### config.mk
export PLATFORM = ihp-sg13g2
export DESIGN_NAME = signed_div_sequencer
export DESIGN_NICKNAME = d
export VERILOG_FILES = /design/src/rtl/div_pkg.sv /design/src/rtl/AbsoluteValue.sv /design/src/rtl/GiveSign.sv /design/src/rtl/div_step.sv /design/src/rtl/signed_div_sequencer.sv
export SDC_FILE = /design/constraint.sdc
export NUM_CORES = 1
export LEC_CHECK = 0
export BUFFER_PORTS_ARGS = -buffer_cell sg13g2_buf_4
export CAP_MARGIN = 20
export CORE_MARGIN = 25
export CORE_UTILIZATION = 30
export DETAILED_ROUTE_END_ITERATION = 10
export SLEW_MARGIN = 20
export SYNTH_ARGS = -nofsm -noshare
export SYNTH_HDL_FRONTEND = slang
export SYNTH_SLANG_ARGS = --single-unit
### constraint.sdc
create_clock -name clk -period 3.9 [get_ports clk]
set_clock_uncertainty 0.1 [all_clocks]
set_input_delay 0.39 -clock clk [delete_from_list [all_inputs] [get_ports clk]]
set_output_delay 0.39 -clock clk [all_outputs]
set_load 0.02 [all_outputs]
### src/rtl/div_pkg.sv
// Shared definitions for the multi-cycle signed divider: state encoding,
// divide-by-zero quotient pattern and loop counter width.
package div_pkg;
  localparam int DIV_L = 16;
  localparam int CNT_W = $clog2(DIV_L);
  localparam logic [DIV_L-1:0] DIV_ZERO_Q = '1;

  typedef enum logic [2:0] {IDLE, ABS, ITER, SIGN, DONE} state_t;
endpackage

### src/rtl/AbsoluteValue.sv
// Two's-complement magnitude; the most-negative input maps to 2^(W-1),
// which still fits as a W-bit unsigned value.
module AbsoluteValue #(
  parameter int W = 16
) (
  input  logic signed [W-1:0] value,
  output logic        [W-1:0] magnitude
);
  assign magnitude = value[W-1] ? W'(-value) : W'(value);
endmodule

### src/rtl/GiveSign.sv
// Applies a sign to an unsigned magnitude. Overflow flags a positive result
// of exactly 2^(W-1), which wraps to the most-negative code.
module GiveSign #(
  parameter int W = 16
) (
  input  logic        [W-1:0] magnitude,
  input  logic                negative,
  output logic signed [W-1:0] value,
  output logic                Overflow
);
  assign value    = negative ? $signed(-magnitude) : $signed(magnitude);
  assign Overflow = !negative && (magnitude == {1'b1, {(W-1){1'b0}}});
endmodule

### src/rtl/div_step.sv
// One restoring shift-subtract step: shift the quotient MSB into the partial
// remainder, keep the trial difference when it is non-negative.
module div_step #(
  parameter int L = 16
) (
  input  logic [L-1:0] rem,
  input  logic [L-1:0] q,
  input  logic [L-1:0] b_mag,
  output logic [L-1:0] rem_next,
  output logic [L-1:0] q_next
);
  logic        [L:0] shifted;
  logic signed [L:0] trial;

  // rem < |b| <= 2^(L-1), so the shifted value never reaches bit L
  always_comb begin
    shifted  = {rem, q[L-1]};
    trial    = $signed(shifted) - $signed({1'b0, b_mag});
    q_next   = {q[L-2:0], ~trial[L]};
    rem_next = trial[L] ? shifted[L-1:0] : trial[L-1:0];
  end
endmodule

### src/rtl/signed_div_sequencer.sv
// Multi-cycle signed divider controller: latch operands, take magnitudes,
// run L restoring steps, then re-apply signs to quotient and remainder.
module signed_div_sequencer
  import div_pkg::*;
#(
  parameter int L = DIV_L
) (
  input  logic         clk,
  input  logic         rst_n,
  input  logic         start,
  input  logic [L-1:0] dividend,
  input  logic [L-1:0] divisor,
  output logic         busy,
  output logic         done,
  output logic [L-1:0] quotient,
  output logic [L-1:0] remainder,
  output logic         div_by_zero,
  output logic         overflow
);
  state_t                state;
  logic    [CNT_W-1:0]   cnt;
  logic signed [L-1:0]   a_reg, b_reg;
  logic    [L-1:0]       a_mag, b_mag, b_mag_reg;
  logic    [L-1:0]       rem_reg, q_reg, rem_next, q_next;
  logic                  neg_q, neg_r;
  logic signed [L-1:0]   q_signed, r_signed;
  logic                  q_ovf, unused_rem_ovf;

  AbsoluteValue #(.W(L)) u_abs_a (.value(a_reg), .magnitude(a_mag));
  AbsoluteValue #(.W(L)) u_abs_b (.value(b_reg), .magnitude(b_mag));

  div_step #(.L(L)) u_step (
    .rem(rem_reg), .q(q_reg), .b_mag(b_mag_reg),
    .rem_next(rem_next), .q_next(q_next)
  );

  GiveSign #(.W(L)) u_sign_q (
    .magnitude(q_reg), .negative(neg_q), .value(q_signed), .Overflow(q_ovf)
  );
  GiveSign #(.W(L)) u_sign_r (
    .magnitude(rem_reg), .negative(neg_r), .value(r_signed), .Overflow(unused_rem_ovf)
  );

  // Datapath registers: only meaningful while busy, so they carry no reset
  always_ff @(posedge clk) begin
    case (state)
      IDLE: if (start) begin
        a_reg <= $signed(dividend);
        b_reg <= $signed(divisor);
      end
      ABS: begin
        rem_reg   <= '0;
        q_reg     <= a_mag;
        b_mag_reg <= b_mag;
        neg_q     <= a_reg[L-1] ^ b_reg[L-1];
        neg_r     <= a_reg[L-1];
      end
      ITER: begin
        rem_reg <= rem_next;
        q_reg   <= q_next;
      end
      default: ;
    endcase
  end

  always_ff @(posedge clk or negedge rst_n) begin
    if (!rst_n) begin
      state       <= IDLE;
      cnt         <= '0;
      busy        <= 1'b0;
      done        <= 1'b0;
      quotient    <= '0;
      remainder   <= '0;
      div_by_zero <= 1'b0;
      overflow    <= 1'b0;
    end else begin
      done <= 1'b0;
      case (state)
        IDLE: if (start) begin
          state <= ABS;
          busy  <= 1'b1;
        end
        ABS: begin
          cnt <= '0;
          if (b_reg == '0) begin
            state       <= DONE;
            done        <= 1'b1;
            quotient    <= L'(DIV_ZERO_Q);
            remainder   <= a_reg;
            div_by_zero <= 1'b1;
            overflow    <= 1'b0;
          end else begin
            state <= ITER;
          end
        end
        ITER: begin
          cnt <= cnt + 1'b1;
          if (cnt == CNT_W'(L-1)) state <= SIGN;
        end
        SIGN: begin
          state       <= DONE;
          done        <= 1'b1;
          quotient    <= q_signed;
          remainder   <= r_signed;
          div_by_zero <= 1'b0;
          overflow    <= q_ovf;
        end
        DONE: begin
          state <= IDLE;
          busy  <= 1'b0;
        end
        default: state <= IDLE;
      endcase
    end
  end
endmodule

==> run_results.csv, run 1 <==
group,metric,value,unit
status,outcome,"finished, violations left",
status,violations,"max-fanout violations",
power,power_frac_comb,34.0,%
route,post_drt_via_cell_ratio,5.78,
finish,fillCellCount,2623,
setup_path,critPathMaxStageDelay,210,ps
route,routed-wl-metal4,608,µm
clocking,cts_buffers,49,
setup_path,rrSetupSlack,1470,ps
power,p_sw,0.00218,W
yosys,synth_top_cell_by_area,"dfrbpq_1",
sta,hold_viol_final,0,
route,drt_iter0_markers,423,
setup_path,crit_path_cell_trace,"or3_1, or4_1, nor3_2, nand3_1, or2_1, nor3_2, nand2b_1, nor3_1, o21ai_1, buf_1, buf_1, buf_1, a22oi_1",
setup_path,path_common_cell,"buf_1",
route,first_pass_iters,4,
power,power_density,450,mW/mm²
setup_path,worst-setup-path-type,"reg2reg",
finish,fin_nets,1021,
route,vias,5706,
yosys,synth_cells,785,
global_route,overflow,0,
setup_path,required,4030,ps
setup_path,reg2reg_depth,13,
route,dr_wl_metal3,12.2,mm
yosys,syn_area_per_cell,16.2,µm²
yosys,synth_warnings,1,
clocking,clkTransAtPathRegs,20,ps
die,die_area,0.0656,mm²
setup_path,r2r-start,"b_reg[1]$_DFFE_PP_",
placement,place.gp.congestion,0.506,
sta,fin_crit,2430,ps
sta,fmax,411,MHz
finish,final_cell_mix,"125 x dfrbpq_1, 95 x o21ai_1, 84 x nand2_1, 82 x tiehi, 70 x buf_4",
setup_path,worstPathMaxFanout,8,
power,p_clk_share,23.9,%
sta,tightest_slew,587,ps
sta,rsz0062_at_grt,"false",
power,power.leakage,1740,nW
setup_path,path_buf_inv,3,
global_route,grt.total_usage,5.15,%
setup_path,r2r_end,"quotient[4]$_DFFE_PN0P_",
clocking,ctsHoldBuffers,0,
setup_path,cp.arrival,2560,ps
setup_path,critPathTopFamily,"simple AND/OR/NAND/NOR gates",
finish,utilization,37.6,%
clocking,cts_tree,"built",
die,core_area,0.0419,mm²
power,seqPwrFrac,42.1,%
die,die_w,256,µm
sta,period_share,62.4,%
die,taps,0,
worst_hold_path,hp-start,"dividend[10]",
sta,setup_tns,0,ps
finish,area_growth,23.6,%
yosys,ys_seq_area_share,48.0,%
clocking,ctsResizeCount,0,
route,drc,0,
finish,n_antenna_cell,0,
global_route,grt_max_degree,17,
clocking,cts_htree_levels,5,
flow_run,max-cap-violations,0,
clocking,clock-sinks,125,
placement,port_buffers,70,
worst_hold_path,hold_depth,2,
clocking,postCtsSetupBuffers,0,
die,ios,71,
clocking,clk_latency,370,ps
yosys,synth_area_leaders,"dfrbpq_1 48%, o21ai_1 6.8%, xor2_1 5.3%",
clocking,cts.path.max_buffers,3,
global_route,antenna_found_initial,0,
setup_path,cp-start-kind,"flop",
placement,dp_hpwl,19.6,mm
route,ant_nets,0,
global_route,grt_pass1_vias,5882,
setup_path,slowest_stage,"dfrbpq_1",
die,die_h,256,µm
finish,final_common_cell,"dfrbpq_1",
sta,drv_slew,0,
sta,drv_fanout,1,
die,num_rows,54,
route,wl_per_cell,25.3,µm
global_route,grt_pass1_wl,38.7,mm
yosys,synth_top_area_share,48.0,%
power,switching_share,30.8,%
die,initial_utilization,30.4,%
route,wl,24.9,mm
clocking,cts-root-buf,"buf_8",
yosys,synth_area,0.0128,mm²
power,vdd_drop_max,0.0153,V
yosys,synth.distinct_cells,35,
setup_path,critPathCaptureType,"flop",
sta,setup_viol,0,
worst_hold_path,hold_path_class,"in2reg",
yosys,yosys_register_bits,125,
finish,drive_gt1_share,13.0,%
worst_hold_path,hold_path_end,"a_reg[10]$_DFFE_PP_",
power,internal_power,0.00491,W
route,drt-metal2-wl,12.1,mm
sta,relSlewSlack,76.6,%
Yosys cell counts (all sizes together):
library cell / instances
and3: 2
and2: 7
nand2: 85
nor4: 5
a221oi: 4
tiehi: 1
nand3b: 3
buf: 59
nor2: 44
nand2b: 28
o21ai: 95
or4: 7
xor2: 47
nand3: 25
dfrbpq: 125
mux2: 33
or3: 5
or2: 7
inv: 38
a21o: 10
nor3: 17
nand4: 4
nor2b: 23
a21oi: 42
xnor2: 36
a22oi: 33
stage by stage:
stage	hold slack [ps]	total power [W]	cell area (µm²)	std cells	setup WS, ps
after floorplan	163	0.00471	13300	866	2040
after global placement	175	0.00536	14200	935	1520
after CTS	74.1	0.00713	15800	987	1450
after detailed placement	180	0.00540	14200	935	1450
final	112	0.00709	15800	987	1470
after global routing	71.1	0.00752	15800	987	1280
power by group through the flow:
stage / combinational, W / clock (W) / sequential, W
3_3_place_gp: 0.00237 / 0 / 0.00299
2_1_floorplan: 0.00184 / 0 / 0.00287
6_report: 0.00241 / 0.00170 / 0.00299
5_1_grt: 0.00268 / 0.00178 / 0.00306
3_5_place_dp: 0.00239 / 0 / 0.00301
4_1_cts: 0.00241 / 0.00172 / 0.00300
final cells by class:
class | instances | area [µm²] | area share (%)
inverters | 38 | 207 | 1.31
tie cells | 82 | 595 | 3.78
repair buffers | 128 | 1440 | 9.12
clock inverters | 3 | 16.3 | 0.104
multi-input cells | 562 | 5880 | 37.3
flip-flops and latches | 125 | 6120 | 38.9
clock buffers | 49 | 1500 | 9.54
metal layers:
layer / GRT usage (%) / up-vias / share of wire, %
Metal3: 9.13 / 93 / 49
Metal5: 0 / - / 0.20
Metal4: 0 / 3 / 2.4
Metal1: - / 3069 / -
Metal2: 11.7 / 2541 / 49
cell families after synthesis:
logic type	after synthesis	synth area share (%)
simple gates	262	17.9
compound gates	184	14.0
flops	125	48.0
buf+inv	97	5.85
xor+xnor	83	9.45
mux	33	4.70
other cells	1	0.0569
worst max path at each step:
stage                                      start                        to  slack [ps]  depth (start not counted)
after floorplan           b_mag_reg[6]$_DFFE_PP_  rem_reg[0]$_SDFFCE_PN0P_        2040                         12
after global placement        b_reg[1]$_DFFE_PP_      overflow$_DFFE_PN0P_        1520                         13
after detailed placement      b_reg[1]$_DFFE_PP_      overflow$_DFFE_PN0P_        1450                         13
after CTS                     b_reg[1]$_DFFE_PP_      overflow$_DFFE_PN0P_        1450                         13
after global routing          b_reg[1]$_DFFE_PP_   quotient[1]$_DFFE_PN0P_        1280                         13
final                         b_reg[1]$_DFFE_PP_   quotient[4]$_DFFE_PN0P_        1470                         13
No activity file was read; power rests on OpenSTA's default activity.
==> run 2, diff against run 1 <==
==> constraint.sdc (replaced) <==
create_clock -name clk -period 2 [get_ports clk]
set_clock_uncertainty 0.1 [all_clocks]
set_input_delay 0.2 -clock clk [delete_from_list [all_inputs] [get_ports clk]]
set_output_delay 0.2 -clock clk [all_outputs]
set_load 0.02 [all_outputs]
==> run 2 against run 1 <==
The flow still finishes with violations (max-fanout violations). Routed wire length is 5.1% higher. Sequential power is 90% higher. Worst setup slack worse by 1400 ps. Clock power is 94% higher. First-iteration DRC count is 40% lower. Worst hold slack worse by 70 ps. Register-to-register slack worse by 1400 ps. Largest cell class unchanged. Sequential cell count stayed put. Count of clock-buffer cells in the layout stayed put. Final cell count is 11% higher. Core utilization is 3.5 points higher. Sequential share of layout area is 3.2 points lower.
==> run_results.csv, run 2 (synthesis gave the netlist of run 1 again) <==
group,metric,value,unit
die,ios,71,
finish,area_growth,35.0,%
clocking,cts_htree_levels,5,
die,die_h,256,µm
placement,placed_cells,991,
worst_hold_path,hold_depth,4,
finish,n_antenna_cell,0,
route,wl_per_cell,23.8,µm
sta,hold_viol_final,0,
die,die_w,256,µm
route,wl,26.2,mm
power,vdd_drop_max,0.00983,V
power,power_density,837,mW/mm²
route,ant_nets,0,
finish,final_cell_mix,"116 x dfrbpq_1, 114 x buf_1, 95 x o21ai_1, 84 x nand2_1, 82 x tiehi",
finish,final_common_cell,"dfrbpq_1",
route,first_pass_iters,5,
finish,fin_nets,1133,
route,post_drt_via_cell_ratio,5.54,
status,violations,"max-fanout violations",
die,core_area,0.0419,mm²
route,drt_iter0_markers,252,
route,vias,6091,
clocking,clock-sinks,125,
global_route,grt_max_degree,17,
global_route,antenna_found_initial,0,
global_route,grt_pass1_wl,40.1,mm
setup_path,cp-start-kind,"flop",
sta,period_share,95.5,%
setup_path,critPathCaptureType,"flop",
finish,drive_gt1_share,15.8,%
clocking,cts_buffers,49,
clocking,cts_tree,"built",
sta,drv_slew,0,
placement,place.gp.congestion,0.510,
sta,fmax,524,MHz
sta,drv_fanout,1,
die,taps,0,
power,design_power_total,0.0144,W
setup_path,rrSetupSlack,90,ps
die,die_area,0.0656,mm²
setup_path,cp.arrival,2060,ps
sta,tightest_slew,303,ps
sta,setup_viol,0,
die,initial_utilization,30.4,%
sta,fin_crit,1910,ps
setup_path,critPathMaxStageDelay,230,ps
placement,dp_hpwl,20.5,mm
finish,fin_cells,1099,
clocking,cts.path.max_buffers,3,
setup_path,slowest_stage,"a221oi_1",
sta,rsz0062_at_grt,"true",
setup_path,worstPathMaxFanout,4,
sta,relSlewSlack,87.9,%
clocking,cts-root-buf,"buf_8",
clocking,clk_latency,370,ps
finish,utilization,41.0,%
status,outcome,"finished, violations left",
route,drc,0,
global_route,grt.total_usage,5.28,%
setup_path,reg2reg_depth,13,
setup_path,crit_path_cell_trace,"nand2b_1, a21o_1, a21oi_1, a21o_1, nand3_1, a221oi_1, nor3_2, o21ai_1, buf_2, buf_2, nand3_1, xnor2_1, a21o_1",
setup_path,required,2150,ps
power,power.leakage,1680,nW
worst_hold_path,hold_path_class,"in2reg",
setup_path,path_common_cell,"a21o_1",
global_route,overflow,0,
sta,whs,42.0,ps
global_route,grt_pass1_vias,6168,
flow_run,max-cap-violations,0,
die,num_rows,54,
clocking,clkTransAtPathRegs,20,ps
setup_path,worst-setup-path-type,"reg2reg",
placement,port_buffers,70,
-- run 2: cell types whose count changed in the layout (fill, tap and decap cells not counted), sizes merged --
cell | previous run | this run
buf | 177 | 256
dlygate4sd3 | 0 | 33
-- run 2: path summary, 6_finish.rpt --
path                                         startpoint                  endpoint
worst max-delay path                q_reg[15]$_DFFE_PP_  rem_reg[7]$_SDFFCE_PN0P_
worst min-delay path                              start          busy$_DFFE_PN0P_
worst max register to register      q_reg[15]$_DFFE_PP_  rem_reg[7]$_SDFFCE_PN0P_
worst min register to register  b_mag_reg[12]$_DFFE_PP_   b_mag_reg[12]$_DFFE_PP_
max in group asynchronous                         rst_n  quotient[14]$_DFFE_PN0P_
min in group asynchronous                         rst_n   quotient[5]$_DFFE_PN0P_
-- run 2: layer usage --
metal	vias to the layer above	wire length [µm]	GRT usage [%]
Metal1	3300	-	-
Metal2	2701	13200	12.0
Metal3	90	12400	9.25
Metal4	0	690	0.133
Metal5	-	0	0
-- run 2: layout make-up --
type,instances,area (µm²)
fill,2534,24700
sequential,125,6140
clock inverter,3,16.3
timing repair buffer,240,2790
inverter,38,207
clock buffer,49,1500
tie,82,595
multi-input combinational,562,5960
-- run 2: critical path: cells and delay by family, from the launching register on --
family,cells,cell delay (ps)
flip-flops,1,180
AND/OR/NAND/NOR,4,380
AO/OA/AOI/OAI,6,800
XOR/XNOR,1,120
buffers and inverters,2,220
-- run 2: repair_timing --
item	4_1_cts	5_1_grt
setup endpoints to repair	9	53
hold endpoints to repair	35	0
hold buffers	33	0
pin swaps	2	34
gates resized for setup	1	47
gates cloned	0	0
setup buffers	1	22
-- run 2: power by group --
group,internal [W],total (W),switching [W]
sequential,0.00499,0.00567,0.000676
combinational,0.00264,0.00545,0.00281
clock,0.00237,0.00330,0.000926
-- run 2: metrics by stage --
step	setup TNS [ps]	cell area [µm²]	worst slack (ps)
global placement	0	14700	22.0
finish	0	17200	89.8
floorplan	0	13300	135
global route	-859	17200	-45.4
detailed placement	-170	14700	-38.3
CTS	0	16800	1.50
==> run 3, diff against run 2 <==
--- a/config.mk
+++ b/config.mk
@@ -5,11 +5,14 @@
 export SDC_FILE = /design/constraint.sdc
 export NUM_CORES = 1
 export LEC_CHECK = 0
-export BUFFER_PORTS_ARGS = -buffer_cell sg13g2_buf_4
 export CAP_MARGIN = 20
+export CELL_PAD_IN_SITES_DETAIL_PLACEMENT = 0
+export CELL_PAD_IN_SITES_GLOBAL_PLACEMENT = 1
 export CORE_MARGIN = 25
 export CORE_UTILIZATION = 30
 export DETAILED_ROUTE_END_ITERATION = 10
+export DONT_BUFFER_PORTS = 1
+export PLACE_DENSITY_LB_ADDON = 0.1
 export SLEW_MARGIN = 20
 export SYNTH_ARGS = -nofsm -noshare
 export SYNTH_HDL_FRONTEND = slang
==> constraint.sdc (replaced) <==
create_clock -name clk -period 1.5 [get_ports clk]
set_clock_uncertainty 0.1 [all_clocks]
set_input_delay 0.15 -clock clk [delete_from_list [all_inputs] [get_ports clk]]
set_output_delay 0.15 -clock clk [all_outputs]
set_load 0.02 [all_outputs]
==> run 3 against run 2 <==
Count of clock-buffer cells in the layout increased by 2. First-iteration DRC count rose by 11%. The run ends with max-fanout violations, negative setup slack unresolved. Sequential cell count is the same. Maximum frequency down 1.8%. Critical path depth down 1. Routed wire length increased by 15%. Non-clock buffer count is 35 higher. Final area rose by 0.18%. Critical endpoint is now rem_reg[11]$_SDFFCE_PN0P_. Total power increased by 36%.
==> run_results.csv, run 3 (synthesis gave the netlist of run 1 again) <==
group,metric,value,unit
power,p_sw,0.00624,W
setup_path,critPathCaptureType,"flop",
route,drt_iter0_markers,280,
status,violations,"max-fanout violations, negative setup slack",
die,die_area,0.0656,mm²
die,taps,0,
sta,tightest_slew,248,ps
power,vdd_drop_max,0.00985,V
placement,port_buffers,0,
global_route,grt_pass1_vias,6551,
finish,final_area,0.0172,mm²
power,power.leakage,1650,nW
global_route,overflow,0,
placement,place.gp.congestion,0.506,
sta,setup_tns,-21700,ps
global_route,grt.total_usage,6.22,%
sta,fin_crit,1940,ps
global_route,grt_max_degree,44,
power,switching_share,31.8,%
die,die_w,256,µm
finish,final_cell_mix,"197 x buf_1, 114 x dfrbpq_1, 95 x o21ai_1, 82 x tiehi, 67 x nand2_1",
placement,dp_hpwl,23.4,mm
finish,final_common_cell,"buf_1",
sta,relSlewSlack,90.1,%
route,wl_per_cell,26.6,µm
power,design_power_total,0.0196,W
power,internal_power,0.0134,W
route,ant_nets,0,
power,p_clk_share,22.9,%
clocking,cts_buffers,49,
die,ios,71,
placement,dpl_worst_slack,-500,ps
route,vias,6170,
route,wl,30.3,mm
sta,setup_viol,64,
global_route,grt_pass1_wl,46.1,mm
flow_run,max-cap-violations,0,
setup_path,cp-start-kind,"flop",
setup_path,cp.arrival,2090,ps
route,first_pass_iters,4,
die,num_rows,54,
clocking,cts-root-buf,"buf_8",
power,power_frac_comb,37.6,%
global_route,antenna_found_initial,0,
die,core_area,0.0419,mm²
die,die_h,256,µm
finish,fin_nets,1168,
power,power_density,1140,mW/mm²
clocking,clkTransAtPathRegs,30,ps
worst_hold_path,hold_path_class,"in2reg",
sta,hold_viol_final,0,
status,outcome,"finished, violations left",
sta,period_share,130,%
clocking,clock-sinks,125,
clocking,cts_tree,"built",
clocking,cts.path.max_buffers,3,
finish,n_antenna_cell,0,
power,seqPwrFrac,39.5,%
sta,drv_fanout,1,
sta,drv_slew,0,
placement,placed_cell_area,0.0146,mm²
clocking,cts_htree_levels,5,
route,drc,0,
setup_path,required,1640,ps
route,post_drt_via_cell_ratio,5.43,
clocking,clk_latency,370,ps
sta,fmax,514,MHz
finish,drive_gt1_share,13.8,%
setup_path,worstPathMaxFanout,7,
finish,area_growth,35.2,%
sta,rsz0062_at_grt,"true",
sta,setup_ws,-445,ps
die,initial_utilization,30.4,%
setup_path,worst-setup-path-type,"reg2reg",
[run 3: final timing paths]
kind	startpoint	slack (ps)	to	cells past startpoint
setup / recovery	rem_reg[5]$_SDFFCE_PN0P_	-440	rem_reg[11]$_SDFFCE_PN0P_	12
hold reg to reg	cnt[1]$_DFFE_PN0P_	200	cnt[1]$_DFFE_PN0P_	1
max in group asynchronous	rst_n	500	quotient[6]$_DFFE_PN0P_	3
hold / removal	divisor[7]	180	b_reg[7]$_DFFE_PP_	2
setup reg to reg	rem_reg[5]$_SDFFCE_PN0P_	-440	rem_reg[11]$_SDFFCE_PN0P_	12
min in group asynchronous	rst_n	380	quotient[14]$_DFFE_PN0P_	2
[run 3: power groups by stage]
stage	registers, W	logic, W	clock network [W]
finish	0.00775	0.00739	0.00450
global route	0.00794	0.00828	0.00475
CTS	0.00781	0.00732	0.00457
detailed placement	0.00782	0.00702	0
global placement	0.00779	0.00696	0
floorplan	0.00750	0.00488	0
[run 3: what timing repair did]
item	4_1_cts	5_1_grt
cloned	0	0
setup buffers	42	10
setup endpoints to repair	62	72
pin swaps	27	37
hold buffers	34	0
endpoints found under the hold margin	77	0
resized for setup	30	24
[run 3: layer usage]
layer	GRT usage (%)	vias to the layer above	routed length, µm
Metal1	-	3378	-
Metal5	0	-	0
Metal2	14.5	2729	15300
Metal3	10.7	63	14600
Metal4	0	0	325
[run 3: cell type report]
| cell class | count | area [µm²] |
|---|---|---|
| fill | 2598 | 24700 |
| sequential | 125 | 6140 |
| multi-input combinational | 562 | 6060 |
| timing repair buffer | 275 | 2690 |
| clock buffer | 51 | 1520 |
| tie | 82 | 595 |
| inverter | 38 | 214 |
| clock inverter | 3 | 16.3 |
[run 3: critical path, stage by stage, from the launching register on]
cell      delay (ps)
dfrbpq_2         190
nor2b_2           90
nor4_2           240
nand3_1          140
a21o_1           160
a21o_1           140
a22oi_1           80
nand2b_2         120
or3_1            120
buf_2            110
nand2_2          110
or4_1            180
nand4_1           50
[run 3: per-stage QoR]
step           std cells  hold slack, ps  util [%]
2_1_floorplan        866             147         -
3_3_place_gp        1022             172      34.9
3_5_place_dp        1022             171      34.9
4_1_cts             1148             144      40.9
5_1_grt             1136             145      41.1
6_report            1136             179      41.1
